`src/rtl/serial_shift_ctrl_pkg.sv`:
```
// Shared definitions for the serial shift controller: state encoding,
// parameter limits and the bit-counter width helper.
package serial_shift_ctrl_pkg;

    typedef enum logic [1:0] {
        S_IDLE  = 2'd0,
        S_SHIFT = 2'd1,
        S_GAP   = 2'd2
    } state_t;

    localparam int WIDTH_MIN = 2;
    localparam int WIDTH_MAX = 32;
    localparam int GAP_MAX   = 15;
    localparam int GAP_CNT_W = $clog2(GAP_MAX + 1);

    // Bit counter only has to reach WIDTH-1, so WIDTH=2 needs a single bit.
    function automatic int cnt_width(input int n);
        if (n <= WIDTH_MIN) return 1;
        if (n > WIDTH_MAX) return $clog2(WIDTH_MAX);
        return $clog2(n);
    endfunction

endpackage

```
`src/rtl/serial_shift_ctrl_shift_chain.sv`:
```
// Loadable left-shift register assembled from single-bit D flip-flop cells;
// load wins over shift, and a zero enters at bit 0 on every shift.
module shift_chain_cell (
    input  logic clk,
    input  logic reset,
    input  logic d,
    output logic q
);

    always_ff @(posedge clk) begin
        if (reset) q <= 1'b0;
        else       q <= d;
    end

endmodule

module shift_chain #(
    parameter int WIDTH = 8
) (
    input  logic             clk,
    input  logic             reset,
    input  logic             load,
    input  logic             shift,
    input  logic [WIDTH-1:0] d,
    output logic [WIDTH-1:0] q
);

    logic [WIDTH-1:0] cell_d;

    for (genvar i = 0; i < WIDTH; i++) begin : g_cell
        if (i == 0) begin : g_lsb
            assign cell_d[i] = load ? d[i] : (shift ? 1'b0 : q[i]);
        end else begin : g_upper
            assign cell_d[i] = load ? d[i] : (shift ? q[i-1] : q[i]);
        end

        shift_chain_cell u_cell (
            .clk   (clk),
            .reset (reset),
            .d     (cell_d[i]),
            .q     (q[i])
        );
    end

endmodule

```
`src/rtl/serial_shift_ctrl.sv`:
```
// Parallel-in, serial-out transmitter: accepts a word on valid/ready, shifts it
// out MSB first through shift_chain, then enforces GAP idle cycles.
module serial_shift_ctrl
    import serial_shift_ctrl_pkg::*;
#(
    parameter int WIDTH = 8,
    parameter int GAP   = 1
) (
    input  logic             clk,
    input  logic             reset,
    input  logic             in_valid,
    input  logic [WIDTH-1:0] in_data,
    output logic             in_ready,
    output logic             ser_out,
    output logic             ser_valid,
    output logic             frame_start,
    output logic             done,
    output logic             busy
);

    localparam int            BW   = cnt_width(WIDTH);
    localparam logic [BW-1:0] LAST = BW'(WIDTH - 1);

    state_t                 state;
    state_t                 state_nxt;
    logic [BW-1:0]          bit_cnt;
    logic [GAP_CNT_W-1:0]   gap_cnt;
    logic [WIDTH-1:0]       chain_q;
    logic                   last_bit;
    logic                   accept;
    logic                   shift;

    assign last_bit = (state == S_SHIFT) && (bit_cnt == LAST);
    assign accept   = in_valid && in_ready;
    // A reload in the back-to-back case replaces the shift on that edge.
    assign shift    = (state == S_SHIFT) && !accept;

    shift_chain #(.WIDTH(WIDTH)) u_chain (
        .clk   (clk),
        .reset (reset),
        .load  (accept),
        .shift (shift),
        .d     (in_data),
        .q     (chain_q)
    );

    always_ff @(posedge clk) begin
        if (reset) state <= S_IDLE;
        else       state <= state_nxt;
    end

    always_ff @(posedge clk) begin
        if (reset) begin
            bit_cnt <= '0;
            gap_cnt <= '0;
        end else begin
            if (accept)
                bit_cnt <= '0;
            else if ((state == S_SHIFT) && !last_bit)
                bit_cnt <= bit_cnt + 1'b1;

            if (last_bit && (GAP > 0))
                gap_cnt <= GAP_CNT_W'(GAP - 1);
            else if ((state == S_GAP) && (gap_cnt != '0))
                gap_cnt <= gap_cnt - 1'b1;
        end
    end

    always_comb begin
        state_nxt = state;
        case (state)
            S_IDLE: begin
                if (accept) state_nxt = S_SHIFT;
            end
            S_SHIFT: begin
                if (last_bit) begin
                    if (GAP > 0)      state_nxt = S_GAP;
                    else if (!accept) state_nxt = S_IDLE;
                end
            end
            S_GAP: begin
                if (gap_cnt == '0) state_nxt = S_IDLE;
            end
            default: state_nxt = S_IDLE;
        endcase
    end

    always_comb begin
        in_ready    = 1'b0;
        ser_valid   = (state == S_SHIFT);
        ser_out     = ser_valid && chain_q[WIDTH-1];
        frame_start = ser_valid && (bit_cnt == '0);
        done        = last_bit;
        busy        = (state == S_SHIFT) || (state == S_GAP);
        if (!reset)
            in_ready = (state == S_IDLE) || ((GAP == 0) && last_bit);
    end

endmodule
```
`config.mk`:
```
export PLATFORM = asap7
export DESIGN_NAME = serial_shift_ctrl
export DESIGN_NICKNAME = d
export VERILOG_FILES = /design/src/rtl/serial_shift_ctrl_pkg.sv /design/src/rtl/serial_shift_ctrl_shift_chain.sv /design/src/rtl/serial_shift_ctrl.sv
export SDC_FILE = /design/constraint.sdc
export NUM_CORES = 1
export LEC_CHECK = 0
export BUFFER_PORTS_ARGS = -buffer_cell BUFx2_ASAP7_75t_R
export CORE_ASPECT_RATIO = 0.75
export CORE_MARGIN = 1
export CORE_UTILIZATION = 60
export CORNER = TC
export CTS_BUF_LIST = BUFx8_ASAP7_75t_R
export DETAILED_ROUTE_END_ITERATION = 8
export GPL_TIMING_DRIVEN = 0
export PLACE_DENSITY = 0.91
export RECOVER_POWER = 100
export SYNTH_ARGS = -nofsm -noshare
export SYNTH_HDL_FRONTEND = slang
export SYNTH_SLANG_ARGS = --single-unit
export TNS_END_PERCENT = 5
```
`constraint.sdc`:
```
# times in ps, capacitances in fF
create_clock -name clk -period 560 [get_ports clk]
set_input_delay 28 -clock clk [delete_from_list [all_inputs] [get_ports clk]]
set_output_delay 28 -clock clk [all_outputs]
set_load 2 [all_outputs]
```
==> metrics.md, run 1 <==
| Metric | Value |
|---|---|
| Status | complete, no violations |
| WL final | around 220 um |
| CTS tree | built |
| Die H | 6.03 um |
| Postcts setup bufs | 0 |
| Final Total Pwr | 82.7 uW |
| Area Growth Syn to Fin | 17.4% |
| Final Max Slew Viols | 0 |
| Syn avg cell area | about 0.13 um2 |
| Chip width | 7.38 um |
| DP Wirelength | roughly 170 um |
| Share of cells above drive strength 1 | 30.1% |
| # diodes | 0 |
| R2r setup slk | slightly below 300 ps |
| Drt pass-1 iters | 2 |
| Number of remaining DRC errors | 0 |
| Post-synth top flop | DFFHQNx1 |
| H-tree levels | 1 |
| Cell taking the most area after synthesis | DFFHQNx1 |
| Crit path time final | 323 ps |
| Setup TNS | 0 ps |
| Final net count | around 140 |
| Fin util | 75.6% |
| Clk slew on worst S/H paths | about 14 ps |
| Skew final | 1.25 ps |
| Startpoint Class | flip-flop |
| Iteration-0 DRC Markers | 32 |
| Num rows | 14 |
| Vias per cell | ~6.5 |
| First-pass GRT wire length | between 300 and 400 um |
| Max cap viols | 0 |
| Worst hold-check path type | primary input to flip-flop |
| Critical Path End Type | output port |
| Sequential area share after synthesis | a little under two fifths |
| Drt wl/cell | 1.48 um |
| Core ar. | between 20 and 25 um2 |
| RSZ-0062 raised after global routing | false |
| # setup viols final | 0 |
| Max Root-Sink Buffers | 2 |
| Clock Sinks | 17 |
| Most common cell in the synthesized netlist | DFFHQNx1 |
| Ys async rst share | 0% |
| Yosys reg bits | 17 |
| Final hold violation count | 0 |
| Top post-synthesis cells by area | DFFHQNx1 (38%), AO21x1 (8.1%), AO32x1 (6.3%) |
| Commonest cells in the netlist | DFFHQNx1 (17), INVx1 (13), AO21x1 (12) |
| Peak VDD IR | around 2.5 mV |
| CP arrival | around 290 ps |
| Synth cell types | 24 |
| Kind of critical path | flip-flop to output port |
| Antenna Violating Nets Remaining | 0 |
| Largest net degree at the start of global routing | 11 |
| IO Count | 17 |
| CTS buffer count | 3 |
| GRT Overall Usage | under 10% |
| Post-Syn Area | around 13 um2 |
| Initial core utilization | between 60% and 70% |
| Worst Path Required | 532 ps |
| Root Driver | BUFx8 |
| Post-Syn Instances | 103 |
| Slew @ Worst Pin | between 40 and 50 ps |
| Die area | 44.5 um2 |
| Peak Freq | between 3 and 4 GHz |
| Placer Congestion | about 0.48 |
| Relative slew margins | 86.0% |
| Post-synthesis net count | around 110 |
| Critical path fanouts, max | 10 |
| Clk Latency, worst-skew pair | 44 ps |
| Final worst-path cycle share | 57.6% |
| Vias | 975 |
| Vias in the first global route | between 900 and 1000 |
| Total gr overflow | 0 |
| PwrDens | 5410 mW/mm2 |
| IO Port Bufs | 15 |
| Yosys warns | 1 |
| Leakage power | around 0.014 uW |
| Synth top area share | between 30% and 40% |
## routing by layer
| layer | global-route usage [%] | part of all wire [%] | routed length [um] |
|---|---|---|---|
| M7 | 0 | 0 | 0 |
| M6 | 0 | 0 | 0 |
| M5 | 2.39 | 4.5 | 10 |
| M4 | 3.12 | 13 | 28 |
| M3 | 11.7 | 44 | 98 |
| M2 | 17.3 | 38 | 86 |
## worst paths after layout
path,start,to,cells after the start
max,state[0]$_SDFFE_PP0P_,frame_start,7
min,in_data[6],u_chain.g_cell[6].u_cell.q$_SDFFE_PP0P_,2
max reg2reg,state[0]$_SDFFE_PP0P_,u_chain.g_cell[7].u_cell.q$_SDFFE_PP0P_,7
min reg2reg,gap_cnt[3]$_SDFFE_PP0P_,gap_cnt[3]$_SDFFE_PP0P_,1
## per-stage QoR
stage	setup slack [ps]	area [um2]	cells	hold slack [ps]
global placement	338	14.9	146	42.2
detailed placement	334	14.9	146	43.3
finish	237	15.3	151	4.77
global route	227	15.3	151	4.70
CTS	286	15.6	151	4.98
floorplan	358	13.0	103	34.9
## cell families after synthesis
logic type             Yosys count  synth area share [%]
AO/OA/AOI/OAI                   26                  20.4
buffers and inverters           22                  13.3
flip-flops                      17                  38.1
AND/OR/NAND/NOR                 38                  28.2
## what timing repair did
action	in CTS	in global routing
resized for setup	0	0
setup endpoints to repair	0	0
hold buffers	1	0
endpoints found under the hold margin	1	0
## worst max-delay path, cell delays in order, from the launching register on
cell      delay (ps)
DFFHQNx1          49
BUFx2             32
INVx1             27
NAND2x1           27
INVx1             21
BUFx2             37
AND4x1            34
BUFx2             22
## placed cells by master (no fill, tap or decap)
cell type	count
OA21x2	2
NAND2x1	8
AND4x2	1
INVx1	15
NOR2x1	9
OR2x2	1
DFFHQNx1	17
BUFx2	21
BUFx12f	1
AND3x1	4
AND2x2	4
OR3x1	5
OR5x1	1
NOR3x1	2
AOI21x1	4
OA211x2	1
NOR2x2	1
AO32x1	7
BUFx6f	1
INVx6	1
BUFx8	3
AO21x1	12
AND4x1	2
## flip-flops by register name, indices dropped and copies added, names as in the netlist
| name | cells |
|---|---|
| u_chain.g_cell.u_cell.q | 8 |
| bit_cnt | 3 |
| state | 2 |
| gap_cnt | 4 |
## report_power, final
group	switching, uW	internal, uW
Sequential	1.17	38.7
Combinational	6.38	6.09
Clock	11.8	18.5
## final cells by class
cell class,instances,area [um2]
multi-input combinational,64,6.27
sequential,17,4.96
fill,111,4.93
timing repair buffer,16,1.17
tap,28,0.816
buffer,7,0.773
inverter,15,0.729
clock buffer,3,0.525
clock inverter,1,0.0437
No activity file was read; power rests on OpenSTA's default activity.
==> run 2: changes to the inputs <==
--- a/config.mk
+++ b/config.mk
@@ -8,12 +8,12 @@
 export BUFFER_PORTS_ARGS = -buffer_cell BUFx2_ASAP7_75t_R
 export CORE_ASPECT_RATIO = 0.75
 export CORE_MARGIN = 1
-export CORE_UTILIZATION = 60
+export CORE_UTILIZATION = 57
 export CORNER = TC
 export CTS_BUF_LIST = BUFx8_ASAP7_75t_R
 export DETAILED_ROUTE_END_ITERATION = 8
 export GPL_TIMING_DRIVEN = 0
-export PLACE_DENSITY = 0.91
+export PLACE_DENSITY = 0.88
 export RECOVER_POWER = 100
 export SYNTH_ARGS = -nofsm -noshare
 export SYNTH_HDL_FRONTEND = slang
==> constraint.sdc (replaced) <==
# times in ps, capacitances in fF
create_clock -name clk -period 330 [get_ports clk]
set_input_delay 16.5 -clock clk [delete_from_list [all_inputs] [get_ports clk]]
set_output_delay 16.5 -clock clk [all_outputs]
set_load 2 [all_outputs]
==> run 2 against run 1 <==
Die area grew 3.7%. Sequential share of layout area shrank 0.81 points. Worst setup slack lost 190 ps. Critical path type unchanged. Via count shrank 1.2%. Global-route usage shrank 0.45 points. Largest power group unchanged.
==> metrics.md, run 2 (same netlist as run 1, synthesis figures left out) <==
| Metric | Value |
|---|---|
| Final hold violation count | 0 |
| Fin cells | 156 |
| Antenna Violating Nets Remaining | 0 |
| Placed cells | 148 |
| Final Total Pwr | about 140 uW |
| Initial core utilization | between 50 and 60% |
| Vias | about 960 |
| Core ar. | around 22 um2 |
| Number of remaining DRC errors | 0 |
| Chip width | 7.52 um |
| Startpoint Class | flip-flop |
| GRT Overall Usage | between 6 and 7% |
| Share of cells above drive strength 1 | about a third |
| Clk slew on worst S/H paths | about 15 ps |
| Status | complete, no violations |
| DP Area | approximately 15 um2 |
| Drt wl/cell | between 1 and 1.5 um |
| # diodes | 0 |
| Final Max Slew Viols | 0 |
| Peak Freq | ~3.5 GHz |
| Die H | about 6.1 um |
| Commonest non-fill, non-tap cell in the layout | BUFx2 |
| PwrDens | between 9000 and 10000 mW/mm2 |
| Final net count | 138 |
| IO Count | 17 |
| WL final | 226 um |
| Vias per cell | ~6.2 |
| Relative slew margins | a little under nine tenths |
| Placer Congestion | a little under 0.5 |
| H-tree levels | 1 |
| CTS buffer count | 3 |
| Drt pass-1 iters | 2 |
| Num rows | 15 |
| Most frequent cells in the layout | BUFx2 (24), DFFHQNx1 (17), INVx1 (13) |
| Final worst-path cycle share | between 80% and 90% |
| Iteration-0 DRC Markers | 21 |
| Clock Sinks | 17 |
| Critical Path End Type | output port |
| Vias in the first global route | 964 |
| DP Wirelength | around 170 um |
| Kind of critical path | flip-flop to output port |
| Crit path time final | ~280 ps |
| Max cap viols | 0 |
| Final instance area | between 15 and 20 um2 |
| Postcts setup bufs | 0 |
| CP arrival | 268 ps |
| Biggest regs | u_chain.g_cell.u_cell.q (8), gap_cnt (4), bit_cnt (3) |
| Die area | 46.2 um2 |
| # setup viols final | 0 |
| Setup TNS | 0 ps |
| Clk Latency, worst-skew pair | between 40 and 50 ps |
| Reg with most FFs | u_chain.g_cell.u_cell.q |
| Peak VDD IR | roughly 5.6 mV |
| Max FFs per register | 8 |
| Slew @ Worst Pin | 44.0 ps |
| Max Root-Sink Buffers | 2 |
| Worst Path Required | between 300 and 400 ps |
| RSZ-0062 raised after global routing | false |
| Largest net degree at the start of global routing | 11 |
| Min setup slack post-route | 45.8 ps |
| First-pass GRT wire length | around 380 um |
| Worst hold-check path type | primary input to flip-flop |
| CTS tree | built |
| Filler cells | between 100 and 150 |
| Critical path fanouts, max | 10 |
| Area Growth Syn to Fin | 20.4% |
| Leakage power | ~0.014 uW |
| Skew final | 1.95 ps |
| Pre-CTS WS | 118 ps |
| Total gr overflow | 0 |
| Root Driver | BUFx8 |
| IO Port Bufs | 15 |
run 2: worst max-delay path, stage by stage (launching register included):
cell and delay, ps:
DFFHQNx1 47, BUFx2 34, INVx4 17, NAND2x2 16, INVx1 17, BUFx2 36, AND4x1 34, BUFx2 22
run 2: timing repair:
action                    in CTS  in global routing
hold endpoints to repair       5                  0
hold buffers                   4                  0
resized for setup              0                  0
run 2: per-layer routing:
metal | vias up | routed length (um) | GRT usage [%]
M7 | - | 0 | 0
M6 | 0 | 0 | 0
M5 | 0 | 8 | 1.47
M4 | 12 | 20 | 3.36
M3 | 50 | 116 | 14.1
M2 | 508 | 80 | 12.8
M1 | 393 | - | -
run 2: final cells by class:
cell class,instances,area [um2],share of cell area (%)
multi-input combinational,64,6.33,40.4
buffer,7,0.773,4.93
inverter,15,0.773,4.93
clock buffer,3,0.525,3.35
sequential,17,4.96,31.6
timing repair buffer,19,1.39,8.84
tap,30,0.875,5.58
clock inverter,1,0.0583,0.372
run 2: final timing paths:
kind                           start                                      end  slack [ps]  cells past startpoint
max            state[0]$_SDFFE_PP0P_                              frame_start          46                      7
min reg2reg  gap_cnt[3]$_SDFFE_PP0P_                  gap_cnt[3]$_SDFFE_PP0P_          59                      1
min                       in_data[2]  u_chain.g_cell[2].u_cell.q$_SDFFE_PP0P_           9                      3
max reg2reg    state[0]$_SDFFE_PP0P_  u_chain.g_cell[0].u_cell.q$_SDFFE_PP0P_          79                      8
run 2: per-stage QoR:
stage	util, %	hold WS [ps]
floorplan	-	23.4
global placement	67.9	31.2
detailed placement	67.9	32.2
CTS	71.8	9.25
global route	71.0	9.05
finish	71.0	9.14
run 2: report_power, final:
| group | internal [uW] | switching [uW] |
|---|---|---|
| combinational | 10.9 | 11.2 |
| clock | 31.7 | 20.5 |
| sequential | 65.7 | 1.99 |
| total | 108 | 33.7 |
==> run 3: changes to the inputs <==
--- a/config.mk
+++ b/config.mk
@@ -5,10 +5,11 @@
 export SDC_FILE = /design/constraint.sdc
 export NUM_CORES = 1
 export LEC_CHECK = 0
+export ABC_AREA = 1
 export BUFFER_PORTS_ARGS = -buffer_cell BUFx2_ASAP7_75t_R
 export CORE_ASPECT_RATIO = 0.75
 export CORE_MARGIN = 1
-export CORE_UTILIZATION = 57
+export CORE_UTILIZATION = 58
 export CORNER = TC
 export CTS_BUF_LIST = BUFx8_ASAP7_75t_R
 export DETAILED_ROUTE_END_ITERATION = 8
==> run 3 against run 2 <==
First-iteration DRC count down 48%. Via count up 5.7%. Design area up 11%. Final cell count up 13%. Total power down 0.57%. Critical path type unchanged. Critical endpoint is now ser_out. Largest cell class unchanged. Largest power group unchanged. Highest routed layer unchanged.
==> metrics.md, run 3 <==
| Metric | Value |
|---|---|
| Peak VDD IR | 4.19 mV |
| Leakage power | ~0.015 uW |
| Most common cell in the synthesized netlist | INVx1 |
| Post-Syn Instances | 120 |
| RSZ-0062 raised after global routing | false |
| Post-synthesis net count | about 130 |
| Most frequent cells in the layout | BUFx2 (24), INVx1 (23), NAND2x1 (21) |
| Yosys warns | 1 |
| Reg with most FFs | u_chain.g_cell.u_cell.q |
| Worst hold-check path type | primary input to flip-flop |
| Post-synthesis compound-gate area fraction | 23.8% |
| Clk slew on worst S/H paths | 14 ps |
| CP arrival | between 200 and 300 ps |
| Chip width | approximately 7.8 um |
| Most frequent CP cell | BUFx2 |
| Post-synth top flop | DFFHQNx1 |
| PwrDens | roughly 8100 mW/mm2 |
| GRT Overall Usage | about 6.5% |
| Clock Sinks | 17 |
| Top post-synthesis cells by area | DFFHQNx1 (34%), AOI21x1 (15%), NAND2x1 (11%) |
| Drt pass-1 iters | 2 |
| RR Startpoint | state[1]$_SDFFE_PP0P_ |
| Commonest cells in the netlist | INVx1 (20), AOI21x1 (19), NAND2x1 (19) |
| Simple-Gate Fraction of Synth Area | between 30% and 40% |
| Kind of critical path | flip-flop to output port |
| Sequential area share after synthesis | 33.6% |
| Worst Path Required | between 300 and 400 ps |
| Number of remaining DRC errors | 0 |
| Largest net degree at the start of global routing | 11 |
| XOR/XNOR Fraction of Synth Area | roughly 1.1% |
| Final worst-path cycle share | between 80 and 90% |
| Final net count | between 150 and 200 |
| Cell taking the most area after synthesis | DFFHQNx1 |
| IO Count | 17 |
| Fin cells | 176 |
| Main combinational cell family by area after synthesis | simple AND/OR/NAND/NOR gates |
| Core ar. | 23.4 um2 |
| Initial core utilization | between 60% and 70% |
| Worst reg2reg endpoint | u_chain.g_cell[4].u_cell.q$_SDFFE_PP0P_ |
| Vias per cell | about 5.8 |
| CP Depth | 5 |
| Max FFs per register | 8 |
| Delay-heaviest family, CP | simple AND/OR/NAND/NOR gates |
| IO Port Bufs | 15 |
| First-pass GRT wire length | between 400 and 500 um |
| WP buf/inv | 3 |
| CTS tree | built |
| Ys async rst share | 0% |
| Startpoint Class | flip-flop |
| # diodes | 0 |
| Crit-path cells | BUFx2 > INVx1 > NAND2x1 > NOR2x1 > BUFx2 |
| Skew final | approximately 1.8 ps |
| Yosys reg bits | 17 |
| Critical Path End Type | output port |
| Crit path time final | around 280 ps |
| Final Max Slew Viols | 0 |
| Final hold violation count | 0 |
| Placer Congestion | between 0.4 and 0.5 |
| Placed cells | 165 |
| DP Wirelength | ~190 um |
| Commonest non-fill, non-tap cell in the layout | BUFx2 |
| Clk Latency, worst-skew pair | around 44 ps |
| Min setup slack post-route | approximately 54 ps |
| Vias in the first global route | 1002 |
| Share of cells above drive strength 1 | about a quarter |
| Max cap viols | 0 |
| Vias | 1018 |
| R2R depth | 7 |
| Biggest regs | u_chain.g_cell.u_cell.q (8), gap_cnt (4), bit_cnt (3) |
| WL final | 249 um |
| Total gr overflow | 0 |
| Synth cell types | 20 |
| CTS buffer count | 3 |
| R2r setup slk | slightly above 70 ps |
| Drt wl/cell | ~1.4 um |
| Adder-Cell Fraction of Synth Area | 0% |
| Relative slew margins | ~66% |
| Setup TNS | 0 ps |
| Slew @ Worst Pin | about 110 ps |
| Post-CTS sizing | 0 |
| Crit path largest cell delay | 61 ps |
| Pre-CTS WS | around 110 ps |
| Max Root-Sink Buffers | 2 |
| Synth top area share | between 30% and 40% |
| Die H | 6.37 um |
| Crit. Startpoint | state[0]$_SDFFE_PP0P_ |
| Status | complete, no violations |
| Crit path to | ser_out |
| Syn avg cell area | between 0.1 and 0.15 um2 |
| Die area | around 50 um2 |
| Slowest cell on crit path | NAND2x1 |
| Post-Syn Area | 14.8 um2 |
| Peak Freq | roughly 3.6 GHz |
| Num rows | 15 |
| Critical path fanouts, max | 9 |
| Iteration-0 DRC Markers | 11 |
| Root Driver | BUFx8 |
| H-tree levels | 1 |
| Antenna Violating Nets Remaining | 0 |
| Area Growth Syn to Fin | 17.7% |
| # setup viols final | 0 |
==> run 3: report_power, final <==
part / total, uW / internal [uW] / leakage [uW] / switching (uW)
sequential: 65.7 / 64.3 / 0.00376 / 1.37
clock: 51.5 / 31.4 / 0.000742 / 20.1
combinational: 24.0 / 9.02 / 0.0102 / 14.9
total: 141 / 105 / 0.0147 / 36.4
==> run 3: metrics by stage <==
| stage | util [%] | area [um2] | hold WS [ps] | power, uW |
|---|---|---|---|---|
| final | 74.3 | 17.4 | 5.04 | 141 |
| after global routing | 74.3 | 17.4 | 5.88 | 144 |
| after CTS | 76.1 | 17.8 | 5.46 | 142 |
| after detailed placement | 71.5 | 16.7 | 35.5 | 90.7 |
| after global placement | 71.5 | 16.7 | 35.2 | 90.4 |
| after floorplan | - | 14.8 | 25.1 | 85.5 |
==> run 3: worst min path at each step <==
stage / start / end / cells after the start
2_1_floorplan: in_data[1] / u_chain.g_cell[1].u_cell.q$_SDFFE_PP0P_ / 2
3_3_place_gp: reset / u_chain.g_cell[3].u_cell.q$_SDFFE_PP0P_ / 2
3_5_place_dp: reset / u_chain.g_cell[7].u_cell.q$_SDFFE_PP0P_ / 2
4_1_cts: reset / u_chain.g_cell[0].u_cell.q$_SDFFE_PP0P_ / 3
5_1_grt: reset / u_chain.g_cell[7].u_cell.q$_SDFFE_PP0P_ / 3
6_report: reset / u_chain.g_cell[7].u_cell.q$_SDFFE_PP0P_ / 3
==> run 3: area by class of cell <==
type                            count  area (um2)
Buffer                              3       0.292
Clock buffer                        3       0.525
Clock inverter                      1      0.0437
Fill cell                         120        6.02
Inverter                           23        1.02
Multi-Input combinational cell     77        8.06
Sequential cell                    17        4.96
Tap cell                           30       0.875
Timing Repair Buffer               22        1.60
==> run 3: logic make-up (layout without fill, tap and decap cells) <==
| logic type | after synthesis | in the layout |
|---|---|---|
| simple gates | 45 | 45 |
| compound gates | 31 | 31 |
| buf+inv | 26 | 52 |
| flops | 17 | 17 |
| xor+xnor | 1 | 1 |
==> run 3: what timing repair did <==
item | CTS | global route
endpoints found under the hold margin | 8 | 0
hold buffers | 7 | 0
setup buffers | 0 | 0
==> run 3: tightest hold or removal path, cell delays in order <==
cell and delay [ps]:
BUFx2 14, BUFx6f 21, AOI21x1 10
==> run 3: routing by layer <==
layer | GRT usage, % | routed length [um] | up-vias | part of all wire, %
M7 | 0 | 0 | - | 0
M1 | - | - | 427 | -
M3 | 12.9 | 125 | 44 | 50
M2 | 13.3 | 92 | 532 | 37
M5 | 2.83 | 13 | 0 | 5.2
M4 | 2.91 | 17 | 15 | 6.8
M6 | 0 | 0 | 0 | 0
